[src/rtl/wide_add_seq_if.sv]
// Start/busy/done handshake and operand/result bus for the wide adder sequencer.
interface wide_add_seq_if #(
  parameter int unsigned W     = 16,
  parameter int unsigned WORDS = 4
);
  logic                 start;
  logic [W*WORDS-1:0]   a;
  logic [W*WORDS-1:0]   b;
  logic                 cin;
  logic                 sub;
  logic                 busy;
  logic                 done;
  logic [W*WORDS-1:0]   sum;
  logic                 cout;
  logic                 ovf;

  modport master (
    output start, a, b, cin, sub,
    input  busy, done, sum, cout, ovf
  );

  modport slave (
    input  start, a, b, cin, sub,
    output busy, done, sum, cout, ovf
  );
endinterface

[src/rtl/wide_add_seq.sv]
// Multi-cycle wide adder: one W-bit slice reused over WORDS cycles, LS word first,
// with the slice carry chained through a 1-bit register.
module wide_add_seq #(
  parameter int unsigned W     = 16,
  parameter int unsigned WORDS = 4
) (
  input  logic          clk,
  input  logic          rst,
  wide_add_seq_if.slave bus
);

  localparam int unsigned N    = W * WORDS;
  localparam int unsigned IdxW = $clog2(WORDS);

  typedef enum logic [1:0] {StIdle, StAdd, StDone} state_e;

  state_e          state_q, state_d;
  logic [IdxW-1:0] idx_q, idx_d;
  logic            carry_q, carry_d;
  logic [N-1:0]    a_q, a_d;
  logic [N-1:0]    b_q, b_d;
  logic [N-1:0]    sum_q, sum_d;
  logic            cout_q, cout_d;
  logic            ovf_q, ovf_d;
  logic [W:0]      slice;

  // Operands shift right each ADD cycle so the slice always sees the low word;
  // the sum shifts in from the top and lands fully aligned after WORDS cycles.
  always_comb begin
    state_d = state_q;
    idx_d   = idx_q;
    carry_d = carry_q;
    a_d     = a_q;
    b_d     = b_q;
    sum_d   = sum_q;
    cout_d  = cout_q;
    ovf_d   = ovf_q;
    slice   = {1'b0, a_q[W-1:0]} + {1'b0, b_q[W-1:0]} + {{W{1'b0}}, carry_q};
    unique case (state_q)
      StIdle, StDone: begin
        if (bus.start) begin
          a_d     = bus.a;
          b_d     = bus.sub ? ~bus.b : bus.b;
          carry_d = bus.sub | bus.cin;
          idx_d   = '0;
          state_d = StAdd;
        end else begin
          state_d = StIdle;
        end
      end
      StAdd: begin
        a_d     = a_q >> W;
        b_d     = b_q >> W;
        sum_d   = {slice[W-1:0], sum_q[N-1:W]};
        carry_d = slice[W];
        idx_d   = idx_q + 1'b1;
        if (idx_q == IdxW'(WORDS - 1)) begin
          state_d = StDone;
          cout_d  = slice[W];
          // Carry into the MSB is recovered as s_msb ^ a_msb ^ b_msb.
          ovf_d   = slice[W] ^ slice[W-1] ^ a_q[W-1] ^ b_q[W-1];
        end
      end
      default: state_d = StIdle;
    endcase
  end

  always_ff @(posedge clk or posedge rst) begin
    if (rst) begin
      state_q <= StIdle;
      idx_q   <= '0;
      carry_q <= 1'b0;
      a_q     <= '0;
      b_q     <= '0;
      sum_q   <= '0;
      cout_q  <= 1'b0;
      ovf_q   <= 1'b0;
    end else begin
      state_q <= state_d;
      idx_q   <= idx_d;
      carry_q <= carry_d;
      a_q     <= a_d;
      b_q     <= b_d;
      sum_q   <= sum_d;
      cout_q  <= cout_d;
      ovf_q   <= ovf_d;
    end
  end

  assign bus.busy = (state_q == StAdd);
  assign bus.done = (state_q == StDone);
  assign bus.sum  = sum_q;
  assign bus.cout = cout_q;
  assign bus.ovf  = ovf_q;

endmodule

[src/flat_wrapper.sv]
// flat-port wrapper written by rule: the top's interface ports become plain ports
module wide_add_seq_flat 
#(
  parameter int unsigned W     = 16,
  parameter int unsigned WORDS = 4
)
  (clk, rst, bus_start, bus_a, bus_b, bus_cin, bus_sub, bus_busy, bus_done, bus_sum, bus_cout, bus_ovf);
  wide_add_seq_if #(.W(W), .WORDS(WORDS)) bus_i ();
  input  logic clk;
  input  logic rst;
  input wire logic [$bits(bus_i.start)-1:0] bus_start;
  input wire logic [$bits(bus_i.a)-1:0] bus_a;
  input wire logic [$bits(bus_i.b)-1:0] bus_b;
  input wire logic [$bits(bus_i.cin)-1:0] bus_cin;
  input wire logic [$bits(bus_i.sub)-1:0] bus_sub;
  output wire logic [$bits(bus_i.busy)-1:0] bus_busy;
  output wire logic [$bits(bus_i.done)-1:0] bus_done;
  output wire logic [$bits(bus_i.sum)-1:0] bus_sum;
  output wire logic [$bits(bus_i.cout)-1:0] bus_cout;
  output wire logic [$bits(bus_i.ovf)-1:0] bus_ovf;
  assign bus_i.start = bus_start;
  assign bus_i.a = bus_a;
  assign bus_i.b = bus_b;
  assign bus_i.cin = bus_cin;
  assign bus_i.sub = bus_sub;
  assign bus_busy = bus_i.busy;
  assign bus_done = bus_i.done;
  assign bus_sum = bus_i.sum;
  assign bus_cout = bus_i.cout;
  assign bus_ovf = bus_i.ovf;
  wide_add_seq #(.W(W), .WORDS(WORDS)) u_core (.clk(clk), .rst(rst), .bus(bus_i));
endmodule
[config.mk]
export PLATFORM = ihp-sg13g2
export DESIGN_NAME = wide_add_seq_flat
export DESIGN_NICKNAME = d
export VERILOG_FILES = /design/src/rtl/wide_add_seq_if.sv /design/src/rtl/wide_add_seq.sv /design/src/flat_wrapper.sv
export SDC_FILE = /design/constraint.sdc
export NUM_CORES = 1
export LEC_CHECK = 0
export BUFFER_PORTS_ARGS = -buffer_cell sg13g2_buf_2
export CORE_AREA = 30 30 216 219
export CTS_BUF_LIST = sg13g2_buf_16
export DETAILED_ROUTE_END_ITERATION = 10
export DIE_AREA = 0 0 246 249
export PLACE_DENSITY = 0.84
export SLEW_MARGIN = 15
export SYNTH_ARGS = -nofsm -noshare
export SYNTH_HDL_FRONTEND = slang
export SYNTH_SLANG_ARGS = --single-unit
[constraint.sdc]
create_clock -name clk -period 3.8 [get_ports clk]
set_input_delay 0.38 -clock clk [delete_from_list [all_inputs] [get_ports clk]]
set_output_delay 0.38 -clock clk [all_outputs]
set_load 0.02 [all_outputs]
==> results of run 1 <==
worst max-delay path: stages, from the launching register on:
cell	delay [ns]
dfrbpq_1	0.21
nand2b_1	0.18
inv_1	0.07
buf_1	0.18
buf_1	0.20
buf_1	0.18
buf_1	0.16
buf_1	0.19
buf_1	0.19
a22oi_1	0.11
nand2_1	0.05
per-layer routing:
metal | global-route usage [%] | up-vias | part of all wire [%]
Metal5 | 0 | - | 0.091
Metal2 | 18.9 | 3465 | 51
Metal1 | - | 3852 | -
Metal3 | 13.0 | 156 | 46
Metal4 | 0.0779 | 7 | 2.9
cells by family after synthesis:
logic type	share of synthesized area [%]
flops	57.5
compound gates	12.1
buf+inv	5.04
simple gates	12.0
mux	5.14
xor+xnor	8.22
stage by stage:
stage	cells	cell area [um2]
floorplan	916	17000
global placement	1150	18900
detailed placement	1150	18900
CTS	1206	21200
global route	1206	21200
finish	1206	21200
worst paths after layout:
kind                                               start                    endpoint  slack [ns]  cells past startpoint
max in group asynchronous                            rst  u_core.b_q[28]$_DFFE_PP0P_        2.45                      6
min                           u_core.b_q[36]$_DFFE_PP0P_  u_core.b_q[36]$_DFFE_PP0P_        0.29                      2
max reg2reg                u_core.state_q[0]$_DFFE_PP0P_  u_core.b_q[37]$_DFFE_PP0P_        1.93                     10
min reg2reg                   u_core.b_q[36]$_DFFE_PP0P_  u_core.b_q[36]$_DFFE_PP0P_        0.29                      2
min in group asynchronous                            rst  u_core.bus.ovf$_DFFE_PP0P_        0.38                      2
max                        u_core.state_q[0]$_DFFE_PP0P_  u_core.b_q[37]$_DFFE_PP0P_        1.93                     10
area by class of cell:
type                       instances  area [um2]
inverter                          41         225
clock buffer                      49        2220
fill                            1659       13200
multi-input combinational        603        6350
sequential                       199        9750
clock inverter                     7        38.1
timing repair buffer             307        2590
sequential cells by signal, indices dropped and copies added (netlist names):
name             flops
u_core.b_q          64
u_core.bus.ovf       1
u_core.bus.cout      1
u_core.state_q       2
u_core.a_q          64
u_core.bus.sum      64
u_core.idx_q         2
u_core.carry_q       1
power by group:
part	switching (uW)	total (uW)	internal, uW
Combinational	1460	2610	1150
Sequential	477	4670	4200
Clock	736	2610	1870
Total	2680	9890	7210
layout by cell type (no fill, tap or decap), types with 3 or more instances in the layout:
master / netlist / routed
a22oi_1: 134 / 134
a221oi_1: 5 / 5
o21ai_1: 31 / 31
dfrbpq_1: 199 / 199
xnor2_1: 24 / 24
mux2_1: 48 / 48
buf_1: 62 / 107
or2_1: 5 / 5
or3_1: 4 / 4
a21o_1: 8 / 8
buf_2: 5 / 200
buf_16: 1 / 49
nand2_1: 217 / 217
a21oi_1: 14 / 14
nand3_1: 3 / 3
nor2b_1: 3 / 3
and2_1: 6 / 6
nand2b_1: 4 / 4
nor2_1: 15 / 15
nor3_1: 3 / 3
xor2_1: 72 / 72
inv_1: 41 / 47
==> metrics.cfg, run 1 <==
[detailed_routing]
drt-initial-drc-count=440
wl_mm=37.4
detail_route.first_pass.iterations=5
routed-wl-metal4_mm=1.08
ant_nets=0
via_count=7480
drc_errors=0
wire_per_inst_um=31.1
wl_metal3_mm=17.1
vias_per_cell=6.20
metal2_length_mm=19.3

[critical_path]
cp_data_required_time_ns=3.97
end_kind=register
criticalPathCategory=register to register
critPathLaunchType=register
critPathMaxFanout=8
crit_arrival_ns=2.03

[logic_synthesis]
syn_inst=916
yosysWarnings=1
yosys.area.top_type=dfrbpq_1
synth_nets=1049
yosysMostFrequentCell=nand2_1
synth.cell_area_um2=17000
synth_flop_cell=dfrbpq_1
seq_area_frac_synth_pct=57.5
synthTopCellsByArea=dfrbpq_1, nand2_1, a22oi_1, xor2_1, mux2_1
syn_avg_cell_area_um2=18.5
yosys-top-cells-count=nand2_1, dfrbpq_1, a22oi_1
synth_cell_types=30
synth-seq-cells=199
synth_top_area_share_pct=57.5

[global_route]
gr-total-overflow=0
antenna_found_initial=0
grt_start_max_net_pins=17
grt_usage_pct=7.83
grt_pass1_wl_mm=55.1
grt_pass1_vias=7776

[placement]
place_hpwl_mm=29.1
gp_congestion=0.557
port_buffers=200
dpl_worst_slack_ns=1.82

[run_status]
violations=fanout limit
status=finished, violations left

[timing]
final.period_utilization_pct=49.1
timing.final.ws_setup_ns=1.93
tns_ns=0
rsz0062_at_grt=false
max_slew_margin_pct=87.8
final_max_slew_viol_count=0
drv_fanout=1
fin_skew_ns=0.0120
timing.hold.ws_ns=0.286
post-route-min-period_ns=1.87
max_freq_ghz=0.536
hold_viol=0
worst_slew_pin_slew_ns=0.306
finalSetupViolations=0

[die]
die_h_um=249
die_w_um=246
start_util_pct=49.3
core_area_um2=34400
nWellTaps=0
rows=49
ios=201
die_area_um2=61300

[power_and_ir_drop]
cellPowerDensity_nw_per_um2=467
vdd_ir_drop_max_mv=13.4
power.leakage_uw=0.999
total_power_uw=9890

[cts]
cts_tree=built
htreeDepth=5
cts_setup_buffers=0
clockBufferDepth=3
clk_pin_slew_ns=0.02
cts_hold_buf=0
cts_num_sinks=199
clk-insertion-delay-late_ns=0.29
numCtsBuffers=49
cts.repair.resized=0
root_buffer=buf_16

[min_path]
min_path_type=register to register

[final_layout]
area_growth_pct=24.9
n_antenna_cell=0
nNetsFinal=1334
final_layout_size_suffix_gt1_share_pct=21.0
postLayoutCoreUtil_pct=61.6

[job]
drv_cap=0

Power figures use the tool's default switching activity.
==> run 2, diff against run 1 <==
ABC_AREA = 1   (was default)
CORE_AREA = 30 30 205 208   (was 30 30 216 219)
DIE_AREA = 0 0 235 238   (was 0 0 246 249)
PLACE_DENSITY = 0.88   (was 0.84)
clock period = 1.92 ns   (was 3.8 ns; I/O delays follow)
==> run 2 against run 1 <==
Against the previous run:
- the flow finishes with violations (fanout limit, setup timing)
- clock skew down 0.0049 ns
- critical path type unchanged
- register-to-register slack lost 1.9 ns
- via count grew 10%
- maximum frequency fell by 3.4%
- synthesized cell count grew 3.5%
==> metrics.cfg, run 2 <==
[final_layout]
n_antenna_cell=0
nNetsFinal=1414
layout_commonest_cell=buf_2
layout_common_cells=buf_2, dfrbpq_1, nand2_1, buf_1, o21ai_1
area_growth_pct=28.3
final_layout_size_suffix_gt1_share_pct=21.9
instances_no_fill=1286

[global_route]
antenna_found_initial=0
grt_start_max_net_pins=17
grt_pass1_vias=7978
grt_pass1_wl_mm=58.7
gr-total-overflow=0
grt_usage_pct=9.22

[run_status]
status=finished, violations left
violations=fanout limit, setup timing

[logic_synthesis]
yosys.area.top_type=dfrbpq_1
yosys-top-cells-count=dfrbpq_1, nand2_1, o21ai_1
syn_inst=948
synth_top_area_share_pct=58.7
synth_nets=1081
synthTopCellsByArea=dfrbpq_1, o21ai_1, nand2_1, mux2_1, a21oi_1
yosysWarnings=1
seq_area_frac_synth_pct=58.7
synth-seq-cells=199
synth_cell_types=21
synth.cell_area_um2=16600
synth_flop_cell=dfrbpq_1
yosysMostFrequentCell=dfrbpq_1
syn_avg_cell_area_um2=17.5

[detailed_routing]
drt-initial-drc-count=637
via_count=8228
drc_errors=0
vias_per_cell=6.40
detail_route.first_pass.iterations=4
wl_mm=40.6
wire_per_inst_um=31.5
ant_nets=0

[power_and_ir_drop]
p_int_uw=14500
seq_power_share_pct=46.1
swShare_pct=28.1
power.switching_uw=5650
clkPwrFrac_pct=25.8
power.leakage_uw=0.808
vdd_ir_drop_max_mv=15.1
power.share.combinational_pct=28.1
cellPowerDensity_nw_per_um2=944

[critical_path]
rr_worst_depth=21
startpoint=u_core.carry_q$_DFFE_PP0P_
critPathMaxFanout=4
end_kind=register
critPathLaunchType=register
criticalPathCategory=register to register
reg2reg_from=u_core.carry_q$_DFFE_PP0P_
crit_arrival_ns=2.09
rrSetupSlack_ns=-0.01
rr_endpoint=u_core.bus.sum[62]$_DFFE_PP0P_
cp_data_required_time_ns=2.07

[timing]
finalSetupViolations=1
timing.final.ws_setup_ns=-0.0115
fin_skew_ns=0.00708
rsz0062_at_grt=true
tns_ns=-0.0115
post-route-min-period_ns=1.93
drv_fanout=1
final.period_utilization_pct=101
max_freq_ghz=0.518
hold_viol=0
max_slew_margin_pct=85.9
worst_slew_pin_slew_ns=0.355
final_max_slew_viol_count=0

[cts]
root_buffer=buf_16
cts_num_sinks=199
cts_hold_buf=0
cts_tree=built
clockBufferDepth=3
numCtsBuffers=49
clk-insertion-delay-late_ns=0.29
clk_pin_slew_ns=0.02
htreeDepth=5

[die]
die_w_um=235
start_util_pct=53.5
core_area_um2=31000
ios=201
nWellTaps=0
die_area_um2=55900
rows=47
die_h_um=238

[min_path]
min_path_cells=3
hp-start=bus_a[59]
min_path_type=input pin to register
hold-path-endpoint=u_core.a_q[59]$_DFFE_PP0P_

[placement]
gp_congestion=0.562
placed_cells=1210
place_hpwl_mm=29.9
port_buffers=200

[job]
drv_cap=0

[run 2: cell count changes after synthesis, sizes merged, moves of 11 or more]
cell / previous run / this run
o21ai: 31 / 135
inv: 41 / 68
nor2: 15 / 26
buf: 73 / 60
xor2: 72 / 8
nand2: 217 / 183
nand3: 3 / 57
a21oi: 15 / 72
a22oi: 134 / 50
[run 2: layer usage]
layer,track usage [%],routed length (um),vias up
Metal5,0,24,-
Metal4,0.689,2620,4
Metal3,13.9,17300,334
Metal2,23.3,20600,3845
Metal1,-,-,4045
[run 2: worst max path at each step]
| stage | end | slack (ns) | depth (start not counted) |
|---|---|---|---|
| floorplan | u_core.bus.ovf$_DFFE_PP0P_ | 0.21 | 24 |
| global placement | u_core.bus.ovf$_DFFE_PP0P_ | 0.13 | 24 |
| detailed placement | u_core.bus.ovf$_DFFE_PP0P_ | 0.04 | 24 |
| CTS | u_core.bus.ovf$_DFFE_PP0P_ | 0.02 | 24 |
| global route | u_core.bus.sum[62]$_DFFE_PP0P_ | -0.14 | 20 |
| finish | u_core.bus.sum[62]$_DFFE_PP0P_ | -0.01 | 21 |
[run 2: final cells by class]
cell class	count	area (um2)
flip-flops and latches	199	9760
fillers	1290	9740
multi-input cells	621	6060
repair buffers	342	2850
clock buffers	49	2220
inverters	68	376
clock inverters	7	38.1
[run 2: power by group through the flow]
stage | Sequential (uW) | Clock, uW | Combinational (uW)
after floorplan | 9350 | 0 | 3290
after global placement | 9160 | 0 | 5120
after detailed placement | 9240 | 0 | 5290
after CTS | 9250 | 5190 | 5450
after global routing | 9400 | 5360 | 6180
final | 9260 | 5180 | 5660
[run 2: metrics by stage]
stage	cell area (um2)	power (uW)	setup WS, ns	hold WS, ns	utilization (%)
3_3_place_gp	18900	14300	0.130	0.277	60.8
6_report	21300	20100	-0.0115	0.0773	68.6
2_1_floorplan	16600	12600	0.207	0.265	-
5_1_grt	21300	20900	-0.138	0.0551	68.6
4_1_cts	21200	19900	0.0173	0.0537	68.1
3_5_place_dp	18900	14500	0.0425	0.283	60.8
[run 2: logic make-up (layout without fill, tap and decap cells)]
kind of cell | after synthesis | after routing | share of synthesized area, %
DFF | 199 | 199 | 58.7
AOI/OAI and AO/OA | 260 | 260 | 14.8
and+or+nand+nor | 280 | 280 | 13.5
xor gates and xnor gates | 33 | 33 | 2.88
muxes | 48 | 48 | 5.24
buffers and inverters | 128 | 466 | 4.86
[run 2: timing repair]
action,in CTS,in global routing
setup buffers,1,19
resized for setup,0,6
cloned,0,0
setup endpoints to repair,1,6
pin swaps,1,5
[run 2: critical path, stage by stage (launching register included)]
cell,delay [ns]
dfrbpq_2,0.20
inv_1,0.04
o21ai_1,0.14
nand2_2,0.07
nand2_2,0.04
nand2_2,0.05
nand2_2,0.04
nand2_2,0.05
nand3_1,0.06
nand3_1,0.12
nand2_2,0.07
nand3_1,0.12
nand2_2,0.06
nand3_1,0.10
nand2_2,0.04
nand3_1,0.08
nand2_2,0.06
nand2_2,0.06
nand2_2,0.08
buf_2,0.10
xor2_1,0.11
a21oi_1,0.09
